<file path="config.mk">
export PLATFORM = ihp-sg13g2
export DESIGN_NAME = serial_adder
export DESIGN_NICKNAME = d
export VERILOG_FILES = /design/src/rtl/serial_adder.sv
export SDC_FILE = /design/constraint.sdc
export NUM_CORES = 1
export LEC_CHECK = 0
export BUFFER_PORTS_ARGS = -buffer_cell sg13g2_buf_4
export CORE_AREA = 18 18 81 84
export CTS_BUF_LIST = sg13g2_buf_4
export CTS_CLUSTER_SIZE = 4
export DETAILED_ROUTE_END_ITERATION = 10
export DIE_AREA = 0 0 99 102
export PLACE_DENSITY = 0.71
export REMOVE_ABC_BUFFERS = 1
export SYNTH_ARGS = -nofsm -noshare
export SYNTH_HDL_FRONTEND = slang
export SYNTH_SLANG_ARGS = --single-unit
</file>
<file path="constraint.sdc">
create_clock -name clk -period 1.9 [get_ports clk]
set_input_delay 0.38 -clock clk [delete_from_list [all_inputs] [get_ports clk]]
set_output_delay 0.38 -clock clk [all_outputs]
set_load 0.01 [all_outputs]
</file>
<file path="src/rtl/serial_adder.sv">
// Bit-serial LSB-first ripple adder: one full-adder cell and a carry flop, W+1 cycles per op.
// Optional subtract mode (port sub) is enabled by defining SERIAL_ADDER_SUB_EN.
module serial_adder #(
   parameter int unsigned W = 4
) (
   input  logic         clk,
   input  logic         rst_n,
   input  logic         start,
`ifdef SERIAL_ADDER_SUB_EN
   input  logic         sub,
`endif
   input  logic [W-1:0] a,
   input  logic [W-1:0] b,
   input  logic         c_in,
   output logic         busy,
   output logic         done,
   output logic [W-1:0] sum,
   output logic         c_out,
   output logic         ovf
);

   localparam int unsigned CntW = (W > 1) ? $clog2(W) : 1;

   typedef enum logic [1:0] {StIdle, StShift, StDone} state_e;

   state_e          state_q, state_d;
   logic [W-1:0]    a_sr_q, a_sr_d;
   logic [W-1:0]    b_sr_q, b_sr_d;
   logic [W-1:0]    res_q, res_d;
   logic [CntW-1:0] cnt_q, cnt_d;
   logic            cy_q, cy_d;
   logic [W-1:0]    sum_q, sum_d;
   logic            c_out_q, c_out_d;
   logic            ovf_q, ovf_d;
   logic            load;
   logic            s_bit;
   logic            cy_next;
   logic            sub_in;
   logic            sub_cur;

`ifdef SERIAL_ADDER_SUB_EN
   logic sub_q, sub_d;

   assign sub_in  = sub;
   assign sub_cur = sub_q;
   assign sub_d   = load ? sub : sub_q;

   always_ff @(posedge clk or negedge rst_n) begin
      if (!rst_n) begin
         sub_q <= 1'b0;
      end else begin
         sub_q <= sub_d;
      end
   end
`else
   assign sub_in  = 1'b0;
   assign sub_cur = 1'b0;
`endif

   // Full-adder cell shared by every bit position.
   assign s_bit   = a_sr_q[0] ^ b_sr_q[0] ^ cy_q;
   assign cy_next = (a_sr_q[0] & b_sr_q[0]) | (a_sr_q[0] & cy_q) | (b_sr_q[0] & cy_q);

   always_comb begin
      state_d = state_q;
      a_sr_d  = a_sr_q;
      b_sr_d  = b_sr_q;
      res_d   = res_q;
      cnt_d   = cnt_q;
      cy_d    = cy_q;
      sum_d   = sum_q;
      c_out_d = c_out_q;
      ovf_d   = ovf_q;
      load    = 1'b0;

      case (state_q)
         StIdle: begin
            if (start) begin
               load = 1'b1;
            end
         end
         StShift: begin
            a_sr_d = a_sr_q >> 1;
            b_sr_d = b_sr_q >> 1;
            res_d  = {s_bit, res_q[W-1:1]};
            cy_d   = cy_next;
            cnt_d  = cnt_q + CntW'(1);
            if (cnt_q == CntW'(W - 1)) begin
               state_d = StDone;
               sum_d   = res_d;
               // cy_q is the carry into bit W-1 on this cycle.
               c_out_d = cy_next ^ sub_cur;
               ovf_d   = cy_q ^ cy_next;
            end
         end
         StDone: begin
            if (start) begin
               load = 1'b1;
            end else begin
               state_d = StIdle;
            end
         end
         default: begin
            state_d = StIdle;
         end
      endcase

      if (load) begin
         state_d = StShift;
         a_sr_d  = a;
         b_sr_d  = b ^ {W{sub_in}};
         cy_d    = c_in ^ sub_in;
         cnt_d   = '0;
         res_d   = '0;
      end
   end

   always_ff @(posedge clk or negedge rst_n) begin
      if (!rst_n) begin
         state_q <= StIdle;
         a_sr_q  <= '0;
         b_sr_q  <= '0;
         res_q   <= '0;
         cnt_q   <= '0;
         cy_q    <= 1'b0;
         sum_q   <= '0;
         c_out_q <= 1'b0;
         ovf_q   <= 1'b0;
      end else begin
         state_q <= state_d;
         a_sr_q  <= a_sr_d;
         b_sr_q  <= b_sr_d;
         res_q   <= res_d;
         cnt_q   <= cnt_d;
         cy_q    <= cy_d;
         sum_q   <= sum_d;
         c_out_q <= c_out_d;
         ovf_q   <= ovf_d;
      end
   end

   assign busy  = (state_q == StShift);
   assign done  = (state_q == StDone);
   assign sum   = sum_q;
   assign c_out = c_out_q;
   assign ovf   = ovf_q;

endmodule

</file>
-- Word-level counts from Yosys, hierarchy flattened
Index checks and enable logic that the tools add are counted.
- flip-flop bits (word level): 23
- word-level logic and storage cells: 45
- output and inout port bits: 8
- input bits: 12
- eq/ne operators: 6
- muxes and demuxes: 16
- bitwise logic cells: 8
- reductions and logical operators: 5
- $add $sub $neg: 1
- operators with widths (cell ; count):
    $mux W4 ; 6
    $mux W2 ; 5
    $pmux W2 S3 ; 1
    $eq A2 B2 Y1 const B ; 2
    $mux W1 ; 4
    $and A1 B1 Y1 ; 3
    $ne A3 B1 Y1 const B ; 1
    $ne A3 B2 Y1 const B ; 1
    $reduce_and A3 Y1 ; 1
    $xor A1 B1 Y1 ; 3
    $add A2 B1 Y2 const B ; 1
    $eq A2 B1 Y1 const B ; 1
    $logic_not A2 Y1 ; 1
    $ne A2 B2 Y1 const B ; 1
    $or A1 B1 Y1 ; 2
    $reduce_and A2 Y1 ; 1
    $reduce_bool A2 Y1 ; 1
    $reduce_or A2 Y1 ; 1

-- Depth between registers and ports, before layout
Gate-level depths: netlist of run 1.
- word-level depth: 5
- gate-level depth with buffers: 5
- mapped depth without buffers: 4

-- Worst setup path before layout of run 1
OpenSTA, ideal clock, no wires.
- path kind: input port to flip-flop
- start: input start
- end: register b_sr_q[2]
- required time: 1778 ps
- path buffers: 1
- cell stages on the path: 3
- slack: 943 ps
- library setup time: 122 ps
- arrival: 835 ps
- cells stage by stage: nor2b_1 > buf_2 > mux2_1
- longest elaborated chain between the ends: 3
- elaborated cells between the ends (all ways): 4
- those cells by class: mux: 3; reduce/logical: 1
- RTL lines (what ; line ; text):
    start, declared ; 8 ; input logic start,
    $mux W1 * ; 78, 97 ;
    $mux W1 * ; -- ;
    $mux W4 / $reduce_bool A2 Y1 (equally long branches) ; -- ;
    end signal, assigned ; 132 ; b_sr_q <= b_sr_d;
    end, declared ; 28 ; logic [W-1:0] b_sr_q, b_sr_d;
Mark *: on every way between the ends. The rest lies on a longest branch, timed or not.
A chain may end at the register's enable or synchronous reset.

-- Worst setup path in the final report of run 1
- start: register state_q[0]
- end: output busy
- longest elaborated chain between the ends: 1
- RTL lines (what ; line ; text):
    start, declared ; 26 ; state_e state_q, state_d;
    start signal, assigned ; 120 ; state_q <= StIdle;
    start signal, assigned ; 130 ; state_q <= state_d;
    $eq A2 B1 Y1 ; 142 ; assign busy = (state_q == StShift);
    end, declared ; 15 ; output logic busy,
Every way passes these cells.

==> results of run 1 <==
==> kinds of logic (layout without fill, tap and decap cells) <==
| family | count (synthesis) | in the layout |
|---|---|---|
| buffers and inverters | 9 | 38 |
| XOR/XNOR | 3 | 3 |
| AND/OR/NAND/NOR | 27 | 27 |
| multiplexers | 9 | 9 |
| flip-flops | 22 | 22 |
| AO/OA/AOI/OAI | 17 | 17 |
==> placed cells by master (no fill, tap or decap), drive strengths merged <==
| cell | count |
|---|---|
| nor2b | 5 |
| buf | 31 |
| mux2 | 9 |
| a21o | 1 |
| and3 | 1 |
| xnor2 | 3 |
| nor2 | 3 |
| o21ai | 3 |
| inv | 7 |
| nor3 | 1 |
| nand2 | 11 |
| a22oi | 9 |
| dfrbpq | 22 |
| a21oi | 4 |
| nand2b | 4 |
| nand3b | 1 |
| or2 | 1 |
==> cell usage after synthesis, drive strengths merged <==
cell and count:
buf 4, nor2b 5, a22oi 9, o21ai 3, nand2b 4, dfrbpq 22, or2 1, and3 1
nor3 1, xnor2 3, nor2 3, a21o 1, inv 5, mux2 9, a21oi 4, nand2 11
nand3b 1
==> area by class of cell <==
type	instances	area, µm²
clock buffers	5	72.6
clock inverters	2	10.9
fillers	221	1880
inverters	5	27.2
multi-input cells	56	615
flip-flops and latches	22	1080
repair buffers	26	327
==> per-layer routing <==
metal,share of wire [%],routed length [µm],GRT usage [%]
Metal4,0.037,1,0
Metal5,0,0,0
Metal3,45,1210,6.84
Metal2,55,1460,9.78
==> how the worst max path moves through the flow <==
stage / end / slack, ns / cells past startpoint
detailed placement: b_sr_q[2]$_DFFE_PN0P_ / 0.68 / 4
finish: busy / 0.56 / 3
global route: busy / 0.48 / 3
CTS: busy / 0.55 / 3
global placement: b_sr_q[2]$_DFFE_PN0P_ / 0.72 / 4
floorplan: a_sr_q[3]$_DFFE_PN0P_ / 0.77 / 4
==> where the power goes <==
group	switching, µW	total (µW)	internal [µW]
clock	96.5	197	100
combinational	222	512	290
sequential	99.8	1020	918
==> registers in the layout (all words and copies together), names as in the netlist <==
register,cells
c_out,1
cy_q,1
sum,4
ovf,1
res_q,3
b_sr_q,4
cnt_q,2
a_sr_q,4
state_q,2
==> stage by stage <==
step	utilization (%)	total power [µW]	hold slack [ns]	area, µm²	setup WS (ns)
2_1_floorplan	-	1330	0.267	1720	0.773
3_3_place_gp	51.0	1520	0.289	2050	0.721
3_5_place_dp	51.0	1540	0.287	2050	0.684
4_1_cts	53.1	1740	0.299	2130	0.551
5_1_grt	53.1	1830	0.322	2130	0.481
6_report	53.1	1730	0.295	2130	0.565
==> tightest hold or removal path: cells and delay by family, from the launching register on <==
family	cells	cell delay, ns
and+or+nand+nor	2	0.08
DFF	1	0.18
==> insert_results.sql, run 1 <==
INSERT INTO impl_metrics (metric_group, metric, value, unit) VALUES
('layout', 'final_layout_size_suffix_gt1_share', '22.4', '%'),
('layout', 'final_nets', '128', ''),
('logic_synthesis', 'synthDominantCellAreaShare', '60.4', '%'),
('power_and_ir_drop', 'power_per_cell_area', '811', 'nW/µm²'),
('logic_synthesis', 'seq_area_frac_synth', '60.4', '%'),
('critical_path', 'crit_path_start_kind', 'register', ''),
('die', 'chipWidth', '99', 'µm'),
('logic_synthesis', 'synth_largest_area_cell', 'dfrbpq_1', ''),
('clock_tree', 'clk-insertion-delay-late', '0.18', 'ns'),
('timing', 'layout_min_cycle_time', '1.34', 'ns'),
('clock_tree', 'ctsRootBufferMaster', 'buf_4', ''),
('timing', 'finalMaxSlewViolations', '0', ''),
('logic_synthesis', 'mappedNetlistArea', '1790', 'µm²'),
('clock_tree', 'tritoncts.num_buffers', '5', ''),
('place', 'placement.io_buffers', '19', ''),
('logic_synthesis', 'post_synth_num_cell_types', '20', ''),
('logic_synthesis', 'synth-compound-area-share', '9.74', '%'),
('layout', 'finalNonFillerCells', '116', ''),
('global_route', 'grt_use_total', '4.09', '%'),
('detailed_routing', 'drt_pre_antenna_iters', '4', ''),
('logic_synthesis', 'xor_xnor_share_of_the_synthesized_area', '2.44', '%'),
('logic_synthesis', 'synth_area_per_cell', '20.5', 'µm²'),
('logic_synthesis', 'synth-simple-area-share', '13.1', '%'),
('clock_tree', 'cts.reportedPaths.clkPinSlew', '0.04', 'ns'),
('clock_tree', 'post_cts_hold_fix_bufs', '0', ''),
('detailed_routing', 'post_drt_via_cell_ratio', '5.59', ''),
('timing', 'final-setup-viol-count', '0', ''),
('die', 'floorplan_row_count', '17', ''),
('critical_path', 'crit_slowest_cell', 'dfrbpq_1', ''),
('global_route', 'grt_pass1_vias', '708', ''),
('power_and_ir_drop', 'power_leakage', '0.131', 'µW'),
('critical_path', 'biggest_fanout_along_the_worst_timing_path', '8', ''),
('place', 'dp_hpwl', '2100', 'µm'),
('min_path', 'worst_hold_end', 'a_sr_q[1]$_DFFE_PN0P_', ''),
('detailed_routing', 'drc', '0', ''),
('layout', 'area_growth', '19.3', '%'),
('min_path', 'timing.hold.worst.start', 'a_sr_q[1]$_DFFE_PN0P_', ''),
('timing', 'worstMarginPinSlew', '0.225', 'ns'),
('global_route', 'antenna_found_initial', '0', ''),
('global_route', 'grt_overflow', '0', ''),
('min_path', 'timing.hold.worst_path_depth', '2', ''),
('die', 'num_io_pins', '20', ''),
('place', 'gp_congestion', '0.510', ''),
('die', 'fp.dieArea', '10100', 'µm²'),
('clock_tree', 'post_cts_sizing', '0', ''),
('global_route', 'grt_max_degree', '9', ''),
('timing', 'maxSlewHeadroom', '91.0', '%'),
('die', 'die_y', '102', 'µm'),
('critical_path', 'worst_setup_path_startpoint', 'state_q[0]$_DFFE_PN0P_', ''),
('global_route', 'grt_pass1_wl', '4430', 'µm'),
('timing', 'setup-tns-final', '0', 'ns'),
('power_and_ir_drop', 'vdd_drop_max', '0.00584', 'V'),
('critical_path', 'reg2regPathDepth', '6', ''),
('clock_tree', 'cts_tree', 'built', ''),
('die', 'start_util', '44.5', '%'),
('logic_synthesis', 'syn_inst_count', '87', ''),
('logic_synthesis', 'yosys_register_bits', '22', ''),
('timing', 'unrepaired_setup_endpoints_after_global_routing', 'no', ''),
('die', 'fp.coreArea', '4010', 'µm²'),
('critical_path', 'regToRegEndpoint', 'b_sr_q[3]$_DFFE_PN0P_', ''),
('status', 'status', 'finished clean', ''),
('logic_synthesis', 'yosysWarnings', '1', ''),
('logic_synthesis', 'synth_comb_area_leader', 'simple AND/OR/NAND/NOR gates', ''),
('timing', 'hold_viol_final', '0', ''),
('critical_path', 'regToRegStartpoint', 'state_q[0]$_DFFE_PN0P_', ''),
('critical_path', 'critical_path.cell_chain', 'nor2b_2, buf_1, buf_4', ''),
('timing', 'achievable-frequency', '0.749', 'GHz'),
('timing', 'finalClockSkew', '0.00179', 'ns'),
('critical_path', 'path_class', 'register to output port', ''),
('detailed_routing', 'antenna_violating_nets_post_route', '0', ''),
('detailed_routing', 'detailedRoute.firstIterationViolations', '42', '');
Note: power is estimated with default switching activity, not from simulation.
==> run 2, diff against run 1 <==
--- a/config.mk
+++ b/config.mk
@@ -5,6 +5,7 @@
 export SDC_FILE = /design/constraint.sdc
 export NUM_CORES = 1
 export LEC_CHECK = 0
+export ABC_AREA = 1
 export BUFFER_PORTS_ARGS = -buffer_cell sg13g2_buf_4
 export CORE_AREA = 18 18 81 84
 export CTS_BUF_LIST = sg13g2_buf_4
==> constraint.sdc (replaced) <==
create_clock -name clk -period 1.25 [get_ports clk]
set_input_delay 0.25 -clock clk [delete_from_list [all_inputs] [get_ports clk]]
set_output_delay 0.25 -clock clk [all_outputs]
set_load 0.01 [all_outputs]
==> run 2 against run 1 <==
  * Power up 53%
  * Critical path depth up 1
  * Routed wire length up 12%
  * Global-route usage up 0.51 points
  * Critical path type unchanged
  * Setup slack worse by 0.40 ns
  * Sequential power up 51%
  * Sequential share of layout area down 1.5 points
  * Combinational power up 57%
  * Non-clock buffer count up 1
  * Clock skew up 0.0017 ns
  * Hold slack worse by 0.059 ns
==> insert_results.sql, run 2 <==
INSERT INTO impl_metrics (metric_group, metric, value, unit) VALUES
('layout', 'postLayoutCellArea', '2200', 'µm²'),
('die', 'fp.dieArea', '10100', 'µm²'),
('critical_path', 'crit_slowest_cell', 'dfrbpq_1', ''),
('layout', 'final_nets', '153', ''),
('critical_path', 'worst-endpoint-arrival', '0.83', 'ns'),
('critical_path', 'cp_num_buf_inv', '3', ''),
('layout', 'most-common-layout-cells', 'nand2_1, buf_4, dfrbpq_1, o21ai_1, inv_1', ''),
('power_and_ir_drop', 'power.share.clock', '11.3', '%'),
('critical_path', 'required', '1.00', 'ns'),
('logic_synthesis', 'ys_top_cells_by_area', 'dfrbpq_1, nand2_1, o21ai_1', ''),
('timing', 'worstMarginPinSlew', '0.225', 'ns'),
('logic_synthesis', 'syn_inst_count', '108', ''),
('timing', 'finalClockSkew', '0.00345', 'ns'),
('global_route', 'grt_overflow', '0', ''),
('place', 'gp_congestion', '0.496', ''),
('layout', 'area_growth', '22.8', '%'),
('timing', 'layout_min_cycle_time', '1.08', 'ns'),
('power_and_ir_drop', 'power', '2640', 'µW'),
('detailed_routing', 'drt_pre_antenna_iters', '4', ''),
('power_and_ir_drop', 'combinationalPowerShare', '30.5', '%'),
('critical_path', 'biggest_fanout_along_the_worst_timing_path', '7', ''),
('logic_synthesis', 'synth.most_common_cell', 'nand2_1', ''),
('clock_tree', 'cts.reportedPaths.clkPinSlew', '0.04', 'ns'),
('power_and_ir_drop', 'vdd_drop_max', '0.0140', 'V'),
('critical_path', 'critical_path.max_stage_delay', '0.22', 'ns'),
('die', 'floorplan_row_count', '17', ''),
('logic_synthesis', 'seq_area_frac_synth', '60.3', '%'),
('logic_synthesis', 'synth_area_per_cell', '16.5', 'µm²'),
('power_and_ir_drop', 'net-switching-power', '738', 'µW'),
('critical_path', 'crit_path_start_kind', 'register', ''),
('power_and_ir_drop', 'switching_power_as_a_share_of_total_power', '27.9', '%'),
('layout', 'antenna-diode-count', '0', ''),
('detailed_routing', 'avgRoutedWirePerCell', '21.2', 'µm'),
('power_and_ir_drop', 'power_leakage', '0.126', 'µW'),
('logic_synthesis', 'leading_cell_types_by_count_after_synthesis', 'nand2_1, dfrbpq_1, o21ai_1, inv_1', ''),
('clock_tree', 'tritoncts.num_buffers', '5', ''),
('clock_tree', 'cts_tree', 'built', ''),
('logic_synthesis', 'mappedNetlistArea', '1790', 'µm²'),
('place', 'dp_hpwl', '2410', 'µm'),
('critical_path', 'critical-path-top-delay-family', 'buffers and inverters', ''),
('die', 'num_io_pins', '20', ''),
('global_route', 'grt_pass1_wl', '4990', 'µm'),
('clock_tree', 'clk_path_buf_depth', '2', ''),
('clock_tree', 'clk-insertion-delay-late', '0.19', 'ns'),
('place', 'dpl_cell_area', '2110', 'µm²'),
('clock_tree', 'clock_sinks', '22', ''),
('critical_path', 'worstSetupEndpointType', 'output port', ''),
('timing', 'maxSlewHeadroom', '91.0', '%'),
('critical_path', 'regToRegStartpoint', 'state_q[0]$_DFFE_PN0P_', ''),
('die', 'start_util', '44.6', '%'),
('layout', 'sequential_cell_area', '1080', 'µm²'),
('run', 'maxCapViolCount', '0', ''),
('timing', 'hold_viol_final', '0', ''),
('logic_synthesis', 'synth_largest_area_cell', 'dfrbpq_1', ''),
('timing', 'finalMaxSlewViolations', '0', ''),
('timing', 'achievable-frequency', '0.925', 'GHz'),
('logic_synthesis', 'post_synth_num_cell_types', '17', ''),
('layout', 'final_layout_size_suffix_gt1_share', '23.4', '%'),
('clock_tree', 'h-tree-depth', '2', ''),
('min_path', 'timing.hold.worst.start', 'a[3]', ''),
('layout', 'layout.cells.most_common', 'nand2_1', ''),
('timing', 'final-setup-viol-count', '0', ''),
('place', 'placement.io_buffers', '19', ''),
('die', 'die_y', '102', 'µm'),
('detailed_routing', 'routed-via-count', '797', ''),
('global_route', 'grt_pass1_vias', '814', ''),
('detailed_routing', 'post_drt_via_cell_ratio', '5.65', ''),
('critical_path', 'worst_setup_path_startpoint', 'state_q[0]$_DFFE_PN0P_', ''),
('power_and_ir_drop', 'power_per_cell_area', '1200', 'nW/µm²'),
('detailed_routing', 'detailedRoute.firstIterationViolations', '74', ''),
('clock_tree', 'post_cts_sizing', '0', ''),
('detailed_routing', 'drc', '0', ''),
('critical_path', 'critical_path.cell_chain', 'inv_4, nor2_2, buf_1, buf_4', ''),
('layout', 'final.fill_count', '222', ''),
('min_path', 'timing.hold.worst.class', 'input port to register', ''),
('power_and_ir_drop', 'pwr-share-seq', '58.2', '%'),
('clock_tree', 'post-cts-setup-buffer-count', '0', ''),
('global_route', 'antenna_found_initial', '0', ''),
('logic_synthesis', 'yosysWarnings', '1', ''),
('timing', 'min_period_over_period', '86.5', '%'),
('layout', 'multi_input_gate_area', '604', 'µm²'),
('detailed_routing', 'antenna_violating_nets_post_route', '0', ''),
('timing', 'unrepaired_setup_endpoints_after_global_routing', 'no', ''),
('timing', 'setup-tns-final', '0', 'ns'),
('clock_tree', 'post_cts_hold_fix_bufs', '0', ''),
('die', 'fp.coreArea', '4010', 'µm²'),
('detailed_routing', 'routed_wire_length', '2990', 'µm'),
('logic_synthesis', 'synthDominantCellAreaShare', '60.3', '%'),
('logic_synthesis', 'yosys_register_bits', '22', ''),
('status', 'status', 'finished clean', ''),
('power_and_ir_drop', 'power.internal', '1910', 'µW'),
('clock_tree', 'ctsRootBufferMaster', 'buf_4', ''),
('timing', 'fanout_violations', '0', ''),
('logic_synthesis', 'yosys_most_used_dff', 'dfrbpq_1', ''),
('die', 'chipWidth', '99', 'µm'),
('global_route', 'grt_max_degree', '9', ''),
('global_route', 'grt_use_total', '4.60', '%'),
('layout', 'final_util', '54.8', '%'),
('die', 'tap-cell-count', '0', ''),
('critical_path', 'path_class', 'register to output port', '');
## run 2: changes by cell type after synthesis, moves of 3 or more
cell,change
a22oi_1,-7
inv_1,+4
inv_4,+3
mux2_1,-9
nand2_1,+19
nand2b_1,-4
nand3_1,+5
nor2_1,+4
nor2b_1,-4
o21ai_1,+11
## run 2: layout make-up
| cell class | instances | area share [%] |
|---|---|---|
| multi-input combinational | 71 | 27.5 |
| clock buffer | 5 | 3.31 |
| sequential | 22 | 49.1 |
| clock inverter | 2 | 0.496 |
| inverter | 14 | 4.38 |
| timing repair buffer | 27 | 15.2 |
## run 2: logic make-up (layout without fill, tap and decap cells)
kind of cell,after synthesis,after routing,synth area share (%)
AND/OR/NAND/NOR,46,46,20.1
buffers and inverters,15,48,5.89
flip-flops,22,22,60.3
AO/OA/AOI/OAI,23,23,12.1
XOR/XNOR,2,2,1.62
## run 2: path summary, 6_finish.rpt
check	to	slack, ns	depth (start not counted)
worst max-delay path	busy	0.17	4
worst min-delay path	a_sr_q[3]$_DFFE_PN0P_	0.24	3
worst max register to register	b_sr_q[2]$_DFFE_PN0P_	0.29	7
worst min register to register	cnt_q[1]$_DFFE_PN0P_	0.29	2
max in group asynchronous	sum[0]$_DFFE_PN0P_	0.69	2
min in group asynchronous	cnt_q[1]$_DFFE_PN0P_	0.27	1
## run 2: routing by layer
metal | vias to the layer above | GRT usage [%] | wire length (µm) | part of all wire (%)
Metal2 | 351 | 11.7 | 1600 | 54
Metal1 | 432 | - | - | -
Metal5 | - | 0 | 0 | 0
Metal3 | 14 | 7.17 | 1340 | 45
Metal4 | 0 | 0 | 50 | 1.7
## run 2: worst reg2reg max path, stage delays in order, from the launching register on
cell      delay (ns)
dfrbpq_1        0.22
inv_4           0.04
nand2_2         0.08
inv_4           0.04
nor2_2          0.15
buf_1           0.15
nand2_1         0.08
o21ai_1         0.06
## run 2: through the flow
step	cells	worst slack (ns)	hold WS [ns]
after floorplan	107	0.454	0.265
after global placement	134	0.324	0.278
after detailed placement	134	0.249	0.281
after CTS	141	0.157	0.231
after global routing	141	0.0942	0.230
final	141	0.169	0.237
## run 2: power groups by stage
stage | combinational (µW) | sequential, µW | clock, µW
after floorplan | 474 | 1540 | 0
after global placement | 772 | 1540 | 0
after detailed placement | 810 | 1550 | 0
after CTS | 816 | 1540 | 308
after global routing | 912 | 1570 | 335
final | 806 | 1540 | 298
==> run 3, diff against run 2 <==
--- a/config.mk
+++ b/config.mk
@@ -7,12 +7,11 @@
 export LEC_CHECK = 0
 export ABC_AREA = 1
 export BUFFER_PORTS_ARGS = -buffer_cell sg13g2_buf_4
-export CORE_AREA = 18 18 81 84
+export CORE_UTILIZATION = 40
 export CTS_BUF_LIST = sg13g2_buf_4
 export CTS_CLUSTER_SIZE = 4
 export DETAILED_ROUTE_END_ITERATION = 10
-export DIE_AREA = 0 0 99 102
-export PLACE_DENSITY = 0.71
+export PLACE_DENSITY = 0.64
 export REMOVE_ABC_BUFFERS = 1
 export SYNTH_ARGS = -nofsm -noshare
 export SYNTH_HDL_FRONTEND = slang
==> run 3 against run 2 <==
  * Sequential cell count unchanged
  * Die area up 2.7%
  * Global-route usage about the same
  * Via count down 3.3%
  * First-iteration DRC count down 49%
  * Core utilization down 3.3 points
  * Critical path type unchanged
  * Largest power group unchanged
==> insert_results.sql, run 3 (synthesis results as in run 2) <==
INSERT INTO impl_metrics (metric_group, metric, value, unit) VALUES
('clock_tree', 'clk_path_buf_depth', '2', ''),
('timing', 'worstMarginPinSlew', '0.185', 'ns'),
('place', 'placement.io_buffers', '19', ''),
('detailed_routing', 'drt_pre_antenna_iters', '4', ''),
('clock_tree', 'cts_tree', 'built', ''),
('detailed_routing', 'routed_wire_length', '3020', 'µm'),
('global_route', 'grt_overflow', '0', ''),
('layout', 'layout.cells.most_common', 'nand2_1', ''),
('detailed_routing', 'routed-via-count', '771', ''),
('detailed_routing', 'avgRoutedWirePerCell', '21.5', 'µm'),
('place', 'dpl_cell_area', '2100', 'µm²'),
('die', 'die_y', '102', 'µm'),
('die', 'fp.coreArea', '4260', 'µm²'),
('critical_path', 'cp_num_buf_inv', '2', ''),
('die', 'start_util', '42.0', '%'),
('clock_tree', 'post_cts_sizing', '0', ''),
('timing', 'layout_min_cycle_time', '0.947', 'ns'),
('die', 'tap-cell-count', '0', ''),
('run', 'maxCapViolCount', '0', ''),
('die', 'floorplan_row_count', '17', ''),
('layout', 'area_growth', '22.4', '%'),
('layout', 'most-common-layout-cells', 'nand2_1, buf_4, dfrbpq_1, o21ai_1, inv_1', ''),
('global_route', 'grt_pass1_wl', '5030', 'µm'),
('place', 'gp_congestion', '0.487', ''),
('min_path', 'timing.hold.worst.class', 'input port to register', ''),
('clock_tree', 'h-tree-depth', '2', ''),
('die', 'fp.dieArea', '10400', 'µm²'),
('timing', 'finalClockSkew', '0.00261', 'ns'),
('layout', 'antenna-diode-count', '0', ''),
('clock_tree', 'ctsRootBufferMaster', 'buf_4', ''),
('timing', 'maxSlewHeadroom', '92.6', '%'),
('layout', 'final_nets', '152', ''),
('timing', 'finalMaxSlewViolations', '0', ''),
('detailed_routing', 'drc', '0', ''),
('status', 'status', 'finished clean', ''),
('global_route', 'grt_use_total', '4.56', '%'),
('clock_tree', 'clock_sinks', '22', ''),
('critical_path', 'crit_slowest_cell', 'dfrbpq_1', ''),
('global_route', 'grt_max_degree', '9', ''),
('global_route', 'antenna_found_initial', '0', ''),
('power_and_ir_drop', 'power_per_cell_area', '1200', 'nW/µm²'),
('detailed_routing', 'detailedRoute.firstIterationViolations', '38', ''),
('clock_tree', 'clk-insertion-delay-late', '0.19', 'ns'),
('critical_path', 'worst-endpoint-arrival', '0.70', 'ns'),
('global_route', 'grt_pass1_vias', '836', ''),
('place', 'dp_hpwl', '2360', 'µm'),
('timing', 'fanout_violations', '0', ''),
('timing', 'hold_viol_final', '0', ''),
('clock_tree', 'post_cts_hold_fix_bufs', '0', ''),
('timing', 'final-setup-viol-count', '0', ''),
('critical_path', 'critical-path-top-delay-family', 'flip-flops', ''),
('timing', 'setup-tns-final', '0', 'ns'),
('critical_path', 'path_class', 'register to output port', ''),
('detailed_routing', 'antenna_violating_nets_post_route', '0', ''),
('layout', 'final_layout_size_suffix_gt1_share', '23.6', '%'),
('layout', 'postLayoutCellArea', '2190', 'µm²'),
('die', 'num_io_pins', '20', ''),
('detailed_routing', 'post_drt_via_cell_ratio', '5.51', ''),
('critical_path', 'critical_path.cell_chain', 'inv_4, nor2_2, buf_4', ''),
('power_and_ir_drop', 'power_leakage', '0.140', 'µW'),
('critical_path', 'critical_path.max_stage_delay', '0.22', 'ns'),
('clock_tree', 'cts.reportedPaths.clkPinSlew', '0.04', 'ns'),
('timing', 'unrepaired_setup_endpoints_after_global_routing', 'no', ''),
('critical_path', 'worstSetupEndpointType', 'output port', ''),
('timing', 'worst_hold_slack_after_final_layout', '0.233', 'ns'),
('timing', 'min_period_over_period', '75.8', '%'),
('clock_tree', 'tritoncts.num_buffers', '5', ''),
('critical_path', 'required', '1.00', 'ns'),
('power_and_ir_drop', 'vdd_drop_max', '0.00711', 'V'),
('timing', 'achievable-frequency', '1.06', 'GHz'),
('layout', 'final_util', '51.4', '%'),
('critical_path', 'biggest_fanout_along_the_worst_timing_path', '6', ''),
('die', 'chipWidth', '102', 'µm'),
('clock_tree', 'post-cts-setup-buffer-count', '0', ''),
('critical_path', 'crit_path_start_kind', 'register', '');
[run 3: cell types whose count changed in the layout (fill, tap and decap cells not counted), sizes merged]
cell | previous run | this run
buf | 32 | 31
[run 3: layout make-up]
cell class                 instances  area [µm²]
clock buffer                       5        72.6
clock inverter                     2        10.9
fill                             251        2070
inverter                          14        96.2
multi-input combinational         71         604
sequential                        22        1080
timing repair buffer              26         327
[run 3: per-stage QoR]
stage / cells / total power, µW / setup slack (ns)
after detailed placement: 133 / 2350 / 0.286
after CTS: 140 / 2650 / 0.282
after global placement: 133 / 2320 / 0.300
after global routing: 140 / 2810 / 0.225
after floorplan: 107 / 2010 / 0.454
final: 140 / 2630 / 0.303
[run 3: worst paths after layout]
check,from,endpoint,slack (ns),depth (start not counted)
setup / recovery,state_q[0]$_DFFE_PN0P_,busy,0.30,3
hold / removal,a[3],a_sr_q[3]$_DFFE_PN0P_,0.23,3
setup reg to reg,state_q[0]$_DFFE_PN0P_,b_sr_q[2]$_DFFE_PN0P_,0.33,5
hold reg to reg,cnt_q[1]$_DFFE_PN0P_,cnt_q[1]$_DFFE_PN0P_,0.29,2
max in group asynchronous,rst_n,sum[1]$_DFFE_PN0P_,0.74,2
min in group asynchronous,rst_n,res_q[3]$_DFFE_PN0P_,0.26,1
[run 3: routing by layer]
layer / track usage [%] / part of all wire (%) / wire length [µm]
Metal5: 0 / 0 / 0
Metal4: 0 / 0.99 / 30
Metal3: 7.43 / 46 / 1380
Metal2: 11.3 / 53 / 1610
[run 3: where the power goes]
group	switching, µW	internal (µW)
combinational	439	341
clock	154	152
sequential	132	1410
[run 3: worst reg2reg max path, stage by stage, from the launching register on]
cell	delay, ns
dfrbpq_1	0.22
inv_4	0.04
nor2_2	0.11
buf_1	0.20
a21oi_1	0.10
o21ai_1	0.12
